<file path="src/rtl/cnter_pkg.sv">
// Shared constants for the counter bank.
// Mode encodings and per-channel reset defaults.
package cnter_pkg;

  localparam logic SAT_WRAP = 1'b0;
  localparam logic SAT_SAT  = 1'b1;

  // Truncated to WIDTH where used.
  localparam logic [31:0] LIMIT_RST = '1;
  localparam int          STEP_RST  = 1;

endpackage

</file>
<file path="src/rtl/cnter_ch.sv">
// One counter channel: count, limit, step and mode registers.
// Ports: cfg_*, wrt/din load, ev count event -> data, wrap_now, at_limit.
module cnter_ch
  import cnter_pkg::*;
#(
  parameter int WIDTH = 5
) (
  input  logic             clk,
  input  logic             reset,
  input  logic             cfg_wr,
  input  logic [WIDTH-1:0] cfg_limit,
  input  logic [WIDTH-1:0] cfg_step,
  input  logic             cfg_sat,
  input  logic             wrt,
  input  logic [WIDTH-1:0] din,
  input  logic             ev,
  output logic [WIDTH-1:0] data,
  output logic             wrap_now,
  output logic             at_limit
);

  logic [WIDTH-1:0] limit;
  logic [WIDTH-1:0] step;
  logic             sat;
  logic [WIDTH:0]   sum;
  logic             over;
  logic [WIDTH-1:0] nxt;

  always_comb begin
    sum      = {1'b0, data} + {1'b0, step};
    over     = sum > {1'b0, limit};
    nxt      = data;
    wrap_now = 1'b0;
    if (ev) begin
      if (!over) begin
        nxt = sum[WIDTH-1:0];
      end else if (sat == SAT_SAT) begin
        // Pulse only on reaching saturation, not while held there.
        nxt      = limit;
        wrap_now = (data != limit);
      end else begin
        nxt      = '0;
        wrap_now = 1'b1;
      end
    end
    // A load wins over the event, so nothing ripples downstream.
    if (wrt) wrap_now = 1'b0;
  end

  assign at_limit = (data == limit);

  always_ff @(posedge clk) begin
    if (reset)    data <= '0;
    else if (wrt) data <= din;
    else          data <= nxt;
  end

  always_ff @(posedge clk) begin
    if (reset) begin
      limit <= LIMIT_RST[WIDTH-1:0];
      step  <= WIDTH'(STEP_RST);
      sat   <= SAT_WRAP;
    end else if (cfg_wr) begin
      limit <= cfg_limit;
      step  <= cfg_step;
      sat   <= cfg_sat;
    end
  end

endmodule

</file>
<file path="src/rtl/cnter_bank.sv">
// Bank of NUM_CH chainable loadable counters.
// Ports: cfg_* config write, chain_en, wrt/dataIn load, cnt -> dataOut, at_limit, wrap.
module cnter_bank
  import cnter_pkg::*;
#(
  parameter int WIDTH  = 5,
  parameter int NUM_CH = 4,
  parameter int CH_W   = (NUM_CH > 1) ? $clog2(NUM_CH) : 1
) (
  input  logic                    clk,
  input  logic                    reset,
  input  logic                    cfg_wrt,
  input  logic [CH_W-1:0]         cfg_ch,
  input  logic [WIDTH-1:0]        cfg_limit,
  input  logic [WIDTH-1:0]        cfg_step,
  input  logic                    cfg_sat,
  input  logic [NUM_CH-1:0]       chain_en,
  input  logic [NUM_CH-1:0]       wrt,
  input  logic [NUM_CH*WIDTH-1:0] dataIn,
  input  logic [NUM_CH-1:0]       cnt,
  output logic [NUM_CH*WIDTH-1:0] dataOut,
  output logic [NUM_CH-1:0]       at_limit,
  output logic [NUM_CH-1:0]       wrap
);

  logic [NUM_CH-1:0] wrap_now;
  logic              unused_chain0;

  // Channel 0 has no predecessor to chain from.
  assign unused_chain0 = chain_en[0];

  for (genvar i = 0; i < NUM_CH; i++) begin : g_ch
    logic ev;
    logic wn;
    logic cfg_hit;

    if (i == 0) begin : g_head
      assign ev = cnt[0];
    end else begin : g_link
      // Ripples through every channel within one cycle.
      assign ev = chain_en[i] ? g_ch[i-1].wn : cnt[i];
    end

    assign cfg_hit = cfg_wrt &&
                     ({1'b0, cfg_ch} == (CH_W+1)'(i));

    cnter_ch #(
      .WIDTH(WIDTH)
    ) u_ch (
      .clk      (clk),
      .reset    (reset),
      .cfg_wr   (cfg_hit),
      .cfg_limit(cfg_limit),
      .cfg_step (cfg_step),
      .cfg_sat  (cfg_sat),
      .wrt      (wrt[i]),
      .din      (dataIn[i*WIDTH +: WIDTH]),
      .ev       (ev),
      .data     (dataOut[i*WIDTH +: WIDTH]),
      .wrap_now (wn),
      .at_limit (at_limit[i])
    );

    assign wrap_now[i] = wn;
  end

  always_ff @(posedge clk) begin
    if (reset) wrap <= '0;
    else       wrap <= wrap_now;
  end

endmodule
</file>
<file path="config.mk">
export PLATFORM = ihp-sg13g2
export DESIGN_NAME = cnter_bank
export DESIGN_NICKNAME = d
export VERILOG_FILES = /design/src/rtl/cnter_pkg.sv /design/src/rtl/cnter_ch.sv /design/src/rtl/cnter_bank.sv
export SDC_FILE = /design/constraint.sdc
export NUM_CORES = 1
export LEC_CHECK = 0
export BUFFER_PORTS_ARGS = -buffer_cell sg13g2_buf_2
export CAP_MARGIN = 20
export CORE_AREA = 24 24 160 163
export DETAILED_ROUTE_END_ITERATION = 10
export DIE_AREA = 0 0 184 187
export GPL_TIMING_DRIVEN = 0
export PLACE_DENSITY = 0.77
export RECOVER_POWER = 100
export SLEW_MARGIN = 20
export SYNTH_ARGS = -nofsm -noshare
export SYNTH_HDL_FRONTEND = slang
export SYNTH_SLANG_ARGS = --single-unit
</file>
<file path="constraint.sdc">
create_clock -name clk -period 4.84 [get_ports clk]
set_clock_uncertainty 0.1 [all_clocks]
set_input_delay 0.484 -clock clk [delete_from_list [all_inputs] [get_ports clk]]
set_output_delay 0.484 -clock clk [all_outputs]
set_load 0.005 [all_outputs]
</file>
# [After elaboration in Yosys (flattened, before gate mapping)]
# Cells that the tools add are included.
[totals] regBits=68 latchBits=0 mem_bits_rw=0 rom_bits=0 out_inout_bits=28 elab_cells=81 mem_count=0
[op_classes] addsub=4 multipliers=0 div=0 order_cmp=4 eq_ne=11 shifts=0 mux=32 n_bitwise=2 reduce_logical=10
[op_table] operator="2-to-1 mux 5 bit" count=16
[op_table] operator="adder 5 x 5 -> 6 bit" count=4
[op_table] operator="> comparator 6 x 5 -> 1 bit" count=4
[op_table] operator="== test 5 bit" count=4
[op_table] operator="inequality test 5 bit" count=4
[op_table] operator="2-to-1 mux 1 bit" count=16
[op_table] operator="nonzero test 2 bit" count=4
[op_table] operator="== test 2 bit, second input constant" count=2
[op_table] operator="logical AND 1 bit" count=4
[op_table] operator="OR reduction 4 bit" count=1
[op_table] operator="== test 2 x 1 -> 1 bit, second input constant" count=1
[op_table] operator="logical NOT 2 bit" count=1
[op_table] operator="inverter 1 bit" count=2

# [Longest topological paths before layout]
# Gate-level depths: netlist (run 1).
[depth] word_depth=14 ltp_mapped=16 mapped_depth_nobuf=11

# [By module]
# Synthesis (run 1) repeated with hierarchy kept, for this count alone.
[hier_totals] cells_unflattened=670 hier_area_um2=9362.0
[modules_own_cells] mod="cnter_ch" n_inst=4 cells_per_inst=163 area_per_inst_um2=2251.6 seq_area_each_um2=783.8
[modules_own_cells] mod="cnter_bank" n_inst=1 cells_per_inst=18 area_per_inst_um2=355.6 seq_area_each_um2=196.0

# [Worst setup path after synthesis (run 1)]
# OpenSTA, ideal clock, no wires.
[synth_timing] path_kind="flip-flop to flip-flop" start="register g_ch[0].u_ch.data[0]" end="register g_ch[2].u_ch.data[0]" setup_ns=0.138 t_arrival_ns=2.007 t_required_ns=4.602 path_slack_ns=2.595 stages_incl_launch_ff=16 period_less_slack_ns=2.245 path_cell_list="dfrbpq_1 -> buf_8 -> and2_1 -> buf_2 -> a221oi_1 -> or3_2 -> a21oi_1 -> or4_2 -> a221oi_1 -> or3_1 -> buf_8 -> o21ai_1 -> buf_4 -> a21oi_2 -> mux2_1 -> a221oi_1"
[synth_via] elab_chain_cells=10 elab_cells_between_ends=12
[synth_rtl] item="from (decl)" line_no="cnter_ch.sv:17" text="output logic [WIDTH-1:0] data,"
[synth_rtl] item="from (signal assigned)" line_no="cnter_ch.sv:54" text="else if (wrt) data <= din;"
[synth_rtl] item="from (signal assigned)" line_no="cnter_ch.sv:55" text="else data <= nxt;"
[synth_rtl] item="adder 5 x 5 -> 6 bit or inequality test 5 bit (tied branches)" line_no="cnter_ch.sv:30, cnter_ch.sv:40"
[synth_rtl] item="> comparator 6 x 5 -> 1 bit or 2-to-1 mux 1 bit (tied branches)" line_no="cnter_ch.sv:31, cnter_ch.sv:37"
[synth_rtl] item="2-to-1 mux 1 bit (*)" line_no="cnter_ch.sv:35" text="if (!over) begin"
[synth_rtl] item="2-to-1 mux 1 bit (*)" line_no="cnter_ch.sv:34" text="if (ev) begin"
[synth_rtl] item="2-to-1 mux 1 bit (*)" line_no="cnter_ch.sv:47" text="if (wrt) wrap_now = 1'b0;"
[synth_rtl] item="2-to-1 mux 1 bit (*)" line_no="cnter_bank.sv:41" text="assign ev = chain_en[i] ? g_ch[i-1].wn : cnt[i];"
[synth_rtl] item="2-to-1 mux 1 bit (*)" line_no="cnter_ch.sv:34"
[synth_rtl] item="2-to-1 mux 1 bit (*)" line_no="cnter_ch.sv:47"
[synth_rtl] item="2-to-1 mux 1 bit (*)" line_no="cnter_bank.sv:41"
[synth_rtl] item="nonzero test 2 bit (no line) (*)"
[synth_rtl] item="to (signal assigned)" line_no="cnter_ch.sv:54"
[synth_rtl] item="to (signal assigned)" line_no="cnter_ch.sv:55"
[synth_rtl] item="to (decl)" line_no="cnter_ch.sv:17"
# Every way passes the cells marked *; elsewhere a longest branch is shown, timed or not.
# A chain may end at the register's enable or synchronous reset.

# [Worst setup path in the final report (run 1)]
[layout_timing] start="register g_ch[0].u_ch.data[1]" end="register g_ch[2].u_ch.data[0]"
# The elaborated chain is that of the path after synthesis.

==> flow_summary.toml, run 1 <==
[placement]
hpwlAfterDp_um = 17400
gp_congestion = 0.501
io_buffers = 70
place_inst = 833

[power_and_ir_drop]
p_total_mw = 1.41
cellLeakagePower_nw = 529
cellPowerDensity_mw_per_mm2 = 131
irDropWorstVdd_v = 0.00267

[clock_tree]
post_cts_resized = 0
clkLatencyLatePin_ns = 0.34
path_clk_slew_ns = 0.03
numCtsBuffers = 17
post-cts-setup-buffer-count = 0
htreeDepth = 4
clock-sinks = 68
postCtsHoldBufs = 0
clock-root-buffer = "buf_4"
cts_tree = "built"
clock_path_buffers = 2

[route]
drt_iter0_drc = 408
drc = 0
antenna_left = 0
vias_per_cell = 5.98
wl_um = 21500
wire_per_inst_um = 24.9
vias = 5157
dr.pass1.iters = 4

[hold_path]
hp-class = "in -> reg"
holdCritStartpoint = "dataIn[13]"

[floorplan]
io_pins = 76
die_h_um = 187
core_mm2 = 0.0185
nWellTaps = 0
die_area_mm2 = 0.0344
dieWidth_um = 184
initial_core_util_pct = 49.1
rows = 36

[synthesis]
syn_area_per_cell_um2 = 13.5
ys_warn_count = 1
yosys.area_share.simple_pct = 29.5
ys_seq_area_share_pct = 36.7
synth_xor_area_share_pct = 6.71
synth-seq-cells = 68
netlist_area_mm2 = 0.00908
synth.distinct_cells = 35
ys.flop_type = "dfrbpq_1"
muxShareOfSynthArea_pct = 3.60
synth_top_area_cell = "dfrbpq_1"
ys_top_cells_by_count = "106 x nand2_1, 68 x dfrbpq_1, 66 x a21oi_1"
syn_inst = 672
post-synth-top-area-fraction_pct = 36.7
synthTopCellsByArea = "dfrbpq_1 37%, nand2_1 8.5%, a21oi_1 6.6%"
synth_comb_area_leader = "simple AND/OR/NAND/NOR gates"
synth_compound_area_share_pct = 15.7
synth.most_common_cell = "nand2_1"

[critical_path]
worstReg2RegStart = "g_ch[0].u_ch.data[1]"
critPathMaxFanout = 8
required_ns = 4.94
critPathLaunch = "g_ch[0].u_ch.data[1]"
cp.arrival_ns = 3.20
path_class = "reg -> reg"
end_kind = "register"
crit_path_start_kind = "register"

[grt]
grt_pass1_wl_um = 33700
antenna_found_initial = 0
grt.overflow.total = 0
grt_max_degree = 17
track_usage_pct = 8.63
first_global_vias = 5033

[cells_and_area]
antenna_cells = 0
fin_nets = 900
seqCellArea_mm2 = 0.00333
nFillCells = 1065
multi_input_area_mm2 = 0.00503
fin_cells = 862
drive_above_1_share_pct = 8.12
area_growth_pct = 18.2

[outcome]
violations = "fanout limit"
status = "finished with violations"

[timing]
worst_pin_slew_ns = 0.406
fin_setup_tns_ns = 0
min_period_ns = 3.10
maxSlewHeadroom_pct = 83.8
hold_viol_final = 0
finalMaxSlewViolations = 0
rsz0062_at_grt = "no"
setup_violations = 0
fmax_ghz = 0.323
period_share_pct = 64.1
drv_fanout = 1

[flow_run]
maxCapViolCount = 0
## cell usage in the layout, fill, tap and decap left out, types with 18 or more instances in the layout
cell / Yosys / layout
a21oi_1: 66 / 67
o21ai_1: 38 / 38
buf_2: 2 / 41
tiehi: 1 / 68
buf_1: 41 / 99
nor3_1: 21 / 21
xnor2_1: 22 / 22
dfrbpq_1: 68 / 68
nor2_1: 45 / 45
mux2_1: 18 / 18
nand2b_1: 23 / 23
buf_8: 5 / 20
inv_1: 35 / 47
nand3_1: 56 / 56
xor2_1: 20 / 20
nand2_1: 106 / 106
## critical path: stages (launching register included)
cell and delay (ns):
dfrbpq_1 0.18, buf_1 0.12, or2_1 0.13, a221oi_1 0.22, or3_2 0.17, a21oi_1 0.06
or4_2 0.29, a221oi_1 0.16, or3_1 0.13, buf_1 0.16, o21ai_1 0.12, buf_1 0.14
buf_1 0.22, a21oi_1 0.38, mux2_1 0.25, a221oi_1 0.12
## kinds of logic (layout without fill, tap and decap cells)
family,after synthesis,count (layout)
other,1,68
muxes,18,18
xor gates and xnor gates,42,42
and+or+nand+nor,313,313
AOI/OAI and AO/OA,142,142
buffers and inverters,88,211
DFF,68,68
## flip-flops by register name, indices dropped and copies added (netlist names)
name / cells
g_ch.u_ch.data: 20
wrap: 4
g_ch.u_ch.step: 20
g_ch.u_ch.limit: 20
g_ch.u_ch.sat: 4
## power breakdown
part	internal [mW]	total [mW]	switching [mW]
combinational	0.0843	0.196	0.111
sequential	0.769	0.788	0.0191
clock	0.257	0.424	0.167
total	1.11	1.41	0.297
## final timing paths
kind / end / slack [ns] / cells after the start
worst min register to register: g_ch[2].u_ch.step[3] / 0.24 / 2
worst min-delay path: g_ch[2].u_ch.data[3] / 0.22 / 3
worst max register to register: g_ch[2].u_ch.data[0] / 1.74 / 15
worst max-delay path: g_ch[2].u_ch.data[0] / 1.74 / 15
## per-stage QoR
stage	util (%)	hold WS [ns]	worst slack, ns	cell area [um2]
finish	58.1	0.217	1.74	10700
global route	58.1	0.192	1.46	10700
CTS	58.6	0.204	1.91	10800
detailed placement	56.2	0.231	1.95	10400
global placement	55.2	0.225	2.33	10200
floorplan	-	0.204	2.59	9570
## layer usage
metal	wire (um)	vias to the layer above	track usage [%]	part of all wire [%]
Metal1	-	2632	-	-
Metal2	10900	2305	22.5	51
Metal3	8960	218	12.5	42
Metal4	1580	2	0.934	7.4
Metal5	23	-	0	0.11
## area by class of cell
| cell class | instances | share of cell area (%) |
|---|---|---|
| buffer | 53 | 4.41 |
| clock buffer | 17 | 3.65 |
| clock inverter | 12 | 0.609 |
| inverter | 35 | 1.77 |
| multi-input combinational | 515 | 46.9 |
| sequential | 68 | 31.0 |
| tie | 68 | 4.60 |
| timing repair buffer | 94 | 7.03 |
Note: power is estimated with default switching activity, not from simulation.
==> run 2, diff against run 1 <==
- ABC_AREA: default -> 1
- CORE_AREA: 24 24 160 163 -> 24 24 152 155
- DIE_AREA: 0 0 184 187 -> 0 0 176 179
- PLACE_DENSITY: 0.77 -> 0.8
- clock period: 4.84 -> 2.7 ns (I/O delays scaled with it)
==> run 2 against run 1 <==
Effect of this change: the run still ends with fanout limit unresolved; sequential power up 81%; cell count is 9.7% lower; sequential cell count stayed put; non-clock buffer count decreased by 28; maximum frequency grew 30%; first-iteration DRC count down 29%; count of clock-buffer cells in the layout is the same; via count decreased by 15%; hold slack worse by 0.17 ns; synthesized cell count fell by 12%.
==> flow_summary.toml, run 2 <==
[timing]
hold_viol_final = 0
hold_ws_ns = 0.0500
fin_setup_tns_ns = 0
setup_violations = 0
period_share_pct = 88.3
rsz0062_at_grt = "no"
maxSlewHeadroom_pct = 89.9
drv_fanout = 1
fmax_ghz = 0.420
worst_pin_slew_ns = 0.253
min_period_ns = 2.38
finalMaxSlewViolations = 0

[floorplan]
nWellTaps = 0
die_area_mm2 = 0.0315
io_pins = 76
dieWidth_um = 176
die_h_um = 179
initial_core_util_pct = 48.4
rows = 34
core_mm2 = 0.0164

[synthesis]
ys_top_cells_by_count = "83 x nand2_1, 82 x o21ai_1, 79 x a21oi_1, 79 x inv_1, 68 x dfrbpq_1"
syn_inst = 593
ys_seq_area_share_pct = 42.0
synth_top_area_cell = "dfrbpq_1"
syn_area_per_cell_um2 = 13.4
post-synth-top-area-fraction_pct = 42.0
synth.most_common_cell = "nand2_1"
ys_warn_count = 1
synth.distinct_cells = 32
ys.flop_type = "dfrbpq_1"
synthTopCellsByArea = "dfrbpq_1 42%, o21ai_1 9.4%, a21oi_1 9.0%"
netlist_area_mm2 = 0.00794
synth-seq-cells = 68

[critical_path]
crit_path_start_kind = "register"
path_delay_family = "simple AND/OR/NAND/NOR gates"
crit_chain = "nand2_1 > o21ai_1 > nand2_1 > nand2_2 > nand2_2 > nand2_1 > nand2_1 > nand2_2 > nand2_2 > nand2_1 > nand2_1 > buf_1 > nand3_1 > nand2_1 > nand3_1 > nand2_2 > nand3_1 > buf_4 > nand3_1 > nand2_1 > nor2b_1"
crit_buf_inv = 2
required_ns = 2.81
slowest_delay_ns = 0.24
path_common_cell = "nand2_1"
path_class = "reg -> reg"
end_kind = "register"
critPathMaxFanout = 8
cp.arrival_ns = 2.49
cp_slowest_cell = "dfrbpq_1"

[cells_and_area]
mostFrequentLayoutCell = "inv_1"
fin_cells = 778
final_cell_area_mm2 = 0.00958
antenna_cells = 0
largestRegisters = "g_ch.u_ch.data (20), g_ch.u_ch.limit (20), g_ch.u_ch.step (20)"
fin_util_pct = 58.4
multi_input_area_mm2 = 0.00389
final_cell_mix = "91 x inv_1, 89 x nand2_1, 82 x o21ai_1"
seqCellArea_mm2 = 0.00333
fin_nets = 816
drive_above_1_share_pct = 9.38
nFillCells = 959
area_growth_pct = 20.7

[clock_tree]
post-cts-setup-buffer-count = 0
post_cts_resized = 0
clock-sinks = 68
clock_path_buffers = 2
cts_tree = "built"
clkLatencyLatePin_ns = 0.34
path_clk_slew_ns = 0.03
htreeDepth = 4
postCtsHoldBufs = 0
numCtsBuffers = 17
clock-root-buffer = "buf_4"

[route]
vias_per_cell = 5.63
drt_iter0_drc = 290
antenna_left = 0
drc = 0
dr.pass1.iters = 4
vias = 4384
wl_um = 17700
wire_per_inst_um = 22.7

[outcome]
status = "finished with violations"
violations = "fanout limit"

[power_and_ir_drop]
p_int_mw = 1.99
p_switching_mw = 0.538
cellPowerDensity_mw_per_mm2 = 263
pwr-share-seq_pct = 56.8
switching_share_pct = 21.3
irDropWorstVdd_v = 0.00493
clkPwrFrac_pct = 30.1
cellLeakagePower_nw = 464
combPwrFrac_pct = 13.2

[placement]
post_dp_cell_area_mm2 = 0.00920
place_inst = 749
io_buffers = 70
gp_congestion = 0.532
hpwlAfterDp_um = 14200

[grt]
grt_pass1_wl_um = 28100
grt_max_degree = 17
track_usage_pct = 7.84
grt.overflow.total = 0
antenna_found_initial = 0
first_global_vias = 4444

[hold_path]
hp-class = "in -> reg"

[flow_run]
maxCapViolCount = 0
run 2: worst min-delay path: stages:
cell	delay, ns
buf_2	0.06
o21ai_1	0.08
a21oi_1	0.03
run 2: power groups by stage:
stage / Sequential [mW] / Combinational [mW] / Clock, mW
after global placement: 1.44 / 0.314 / 0
after global routing: 1.44 / 0.375 / 0.819
final: 1.43 / 0.333 / 0.759
after floorplan: 1.43 / 0.230 / 0
after detailed placement: 1.45 / 0.332 / 0
after CTS: 1.43 / 0.336 / 0.773
run 2: logic make-up (layout without fill, tap and decap cells):
group / Yosys count / after routing / share of synthesized area, %
simple gates: 188 / 188 / 19.9
buf+inv: 110 / 228 / 8.66
xor+xnor: 39 / 39 / 7.13
other cells: 1 / 68 / 0.0914
flops: 68 / 68 / 42.0
compound gates: 187 / 187 / 22.2
run 2: layer usage:
metal	track usage (%)	vias up	routed length, um
Metal1	-	2315	-
Metal2	20.1	1924	9100
Metal5	0	-	0
Metal4	0.175	2	728
Metal3	12.1	143	7830
run 2: stage by stage:
| step | setup WS (ns) | power, mW |
|---|---|---|
| final | 0.317 | 2.52 |
| after global routing | 0.0816 | 2.63 |
| after CTS | 0.402 | 2.54 |
| after detailed placement | 0.434 | 1.78 |
| after global placement | 0.651 | 1.76 |
| after floorplan | 0.920 | 1.66 |
run 2: path summary, 6_finish.rpt:
kind	startpoint	to	slack, ns	cells past startpoint
worst max register to register	g_ch[0].u_ch.data[0]	g_ch[3].u_ch.data[3]	0.32	21
worst min-delay path	cfg_step[1]	g_ch[0].u_ch.step[1]	0.05	3
worst min register to register	g_ch[0].u_ch.step[4]	g_ch[0].u_ch.step[4]	0.23	2
worst max-delay path	g_ch[0].u_ch.data[0]	g_ch[3].u_ch.data[3]	0.32	21
run 2: cell type report:
cell class | count | share of cell area [%]
inverters | 80 | 4.56
flip-flops and latches | 68 | 34.8
repair buffers | 89 | 7.50
multi-input cells | 414 | 40.6
plain buffers | 30 | 2.61
clock buffers | 17 | 4.09
tie cells | 68 | 5.15
clock inverters | 12 | 0.682
==> run 3, diff against run 2 <==
- CTS_CLUSTER_SIZE: default -> 5
- PLACE_DENSITY: 0.8 -> 0.77
- clock period: 2.7 -> 2.8 ns (I/O delays scaled with it)
==> run 3 against run 2 <==
Effect of this change: the flow still finishes with violations (fanout limit); total power shrank 4.0%; worst setup slack improved by 0.048 ns; hold slack better by 0.0055 ns; cell count unchanged; design area fell by 0.17%; largest power group unchanged; critical path depth up 1; register-to-register slack improved by 0.05 ns; global-route usage is 0.10 points lower.
==> flow_summary.toml, run 3 (synthesis gave the netlist of run 2 again) <==
[timing]
maxSlewHeadroom_pct = 86.5
hold_ws_ns = 0.0555
min_period_ns = 2.43
finalMaxSlewViolations = 0
hold_viol_final = 0
rsz0062_at_grt = "no"
fin_setup_tns_ns = 0
drv_fanout = 1
setup_violations = 0
worst_pin_slew_ns = 0.339
period_share_pct = 87.0
fmax_ghz = 0.411

[clock_tree]
numCtsBuffers = 17
post-cts-setup-buffer-count = 0
cts_tree = "built"
clock-root-buffer = "buf_4"
postCtsHoldBufs = 0
clock_path_buffers = 2
htreeDepth = 4
post_cts_resized = 0
clock-sinks = 68
path_clk_slew_ns = 0.03
clkLatencyLatePin_ns = 0.34

[cells_and_area]
antenna_cells = 0
area_growth_pct = 20.4
mostFrequentLayoutCell = "inv_1"
fin_nets = 816
largestRegisters = "g_ch.u_ch.data (20), g_ch.u_ch.limit (20), g_ch.u_ch.step (20)"
drive_above_1_share_pct = 9.38
final_cell_mix = "91 x inv_1, 89 x nand2_1, 82 x o21ai_1"
nFillCells = 960

[critical_path]
path_class = "reg -> reg"
required_ns = 2.91
r2r_slack_ns = 0.37
critPathLaunch = "g_ch[0].u_ch.data[1]"
end_kind = "register"
reg2reg_depth = 22
timing.rr.end = "g_ch[3].u_ch.data[1]"
endpoint = "g_ch[3].u_ch.data[1]"
crit_path_start_kind = "register"
worstReg2RegStart = "g_ch[0].u_ch.data[1]"
cp.arrival_ns = 2.55
critPathMaxFanout = 8

[route]
antenna_left = 0
wire_per_inst_um = 22.1
drt_iter0_drc = 225
wl_um = 17200
vias_per_cell = 5.68
drc = 0
vias = 4417
dr.pass1.iters = 4

[grt]
antenna_found_initial = 0
track_usage_pct = 7.74
first_global_vias = 4458
grt.overflow.total = 0
grt_max_degree = 17
grt_pass1_wl_um = 27900

[placement]
hpwlAfterDp_um = 14000
io_buffers = 70
gp_congestion = 0.546

[floorplan]
initial_core_util_pct = 48.4
die_h_um = 179
rows = 34
nWellTaps = 0
core_mm2 = 0.0164
dieWidth_um = 176
io_pins = 76
die_area_mm2 = 0.0315

[power_and_ir_drop]
cellPowerDensity_mw_per_mm2 = 253
p_total_mw = 2.42
cellLeakagePower_nw = 464
irDropWorstVdd_v = 0.00453

[outcome]
violations = "fanout limit"
status = "finished with violations"

[hold_path]
hp-class = "in -> reg"

[flow_run]
maxCapViolCount = 0
run 3: how the worst min path moves through the flow:
stage / from / to / slack [ns] / depth (start not counted)
floorplan: g_ch[0].u_ch.step[4] / g_ch[0].u_ch.step[4] / 0.19 / 2
global placement: g_ch[0].u_ch.step[4] / g_ch[0].u_ch.step[4] / 0.21 / 2
detailed placement: g_ch[0].u_ch.step[4] / g_ch[0].u_ch.step[4] / 0.22 / 2
CTS: dataIn[12] / g_ch[2].u_ch.data[2] / 0.04 / 3
global route: dataIn[11] / g_ch[2].u_ch.data[1] / 0.04 / 3
finish: dataIn[11] / g_ch[2].u_ch.data[1] / 0.06 / 3
run 3: per-stage QoR:
step | utilization [%] | setup WS (ns) | instances | area [um2]
2_1_floorplan | - | 1.02 | 660 | 8430
3_3_place_gp | 55.2 | 0.705 | 730 | 9060
3_5_place_dp | 56.1 | 0.559 | 749 | 9200
4_1_cts | 58.9 | 0.524 | 778 | 9660
5_1_grt | 58.3 | 0.133 | 778 | 9570
6_report | 58.3 | 0.365 | 778 | 9570
run 3: metal layers:
layer | global-route usage [%] | vias to the layer above | part of all wire [%] | routed length, um
Metal1 | - | 2325 | - | -
Metal2 | 19.5 | 1966 | 50 | 8550
Metal3 | 12.2 | 123 | 45 | 7810
Metal4 | 0.146 | 3 | 4.8 | 826
Metal5 | 0 | - | 0.18 | 31
run 3: area by class of cell:
type | instances | area (um2) | share of cell area, %
flip-flops and latches | 68 | 3330 | 34.8
clock inverters | 12 | 65.3 | 0.683
plain buffers | 30 | 234 | 2.45
clock buffers | 17 | 392 | 4.10
repair buffers | 89 | 722 | 7.55
multi-input cells | 414 | 3890 | 40.7
inverters | 80 | 437 | 4.57
tie cells | 68 | 494 | 5.16
run 3: critical path: stages, from the launching register on:
cell	delay, ns
dfrbpq_1	0.18
buf_1	0.16
nor2_1	0.07
o21ai_1	0.10
nand2_1	0.14
nand2_2	0.05
nand2_1	0.10
nand2_1	0.07
nand2_1	0.08
nand2_1	0.08
nand2_2	0.05
nand2_1	0.04
nand2_1	0.07
buf_1	0.15
nand3_1	0.07
nand2_2	0.11
nand3_1	0.07
nand2_2	0.09
nand3_1	0.07
buf_4	0.12
nand3_1	0.18
nand2_1	0.07
nor2b_1	0.10
run 3: report_power, final:
| group | total, mW | switching, mW | internal, mW |
|---|---|---|---|
| sequential | 1.38 | 0.0401 | 1.34 |
| clock | 0.726 | 0.283 | 0.443 |
| combinational | 0.316 | 0.187 | 0.129 |
| total | 2.42 | 0.510 | 1.91 |
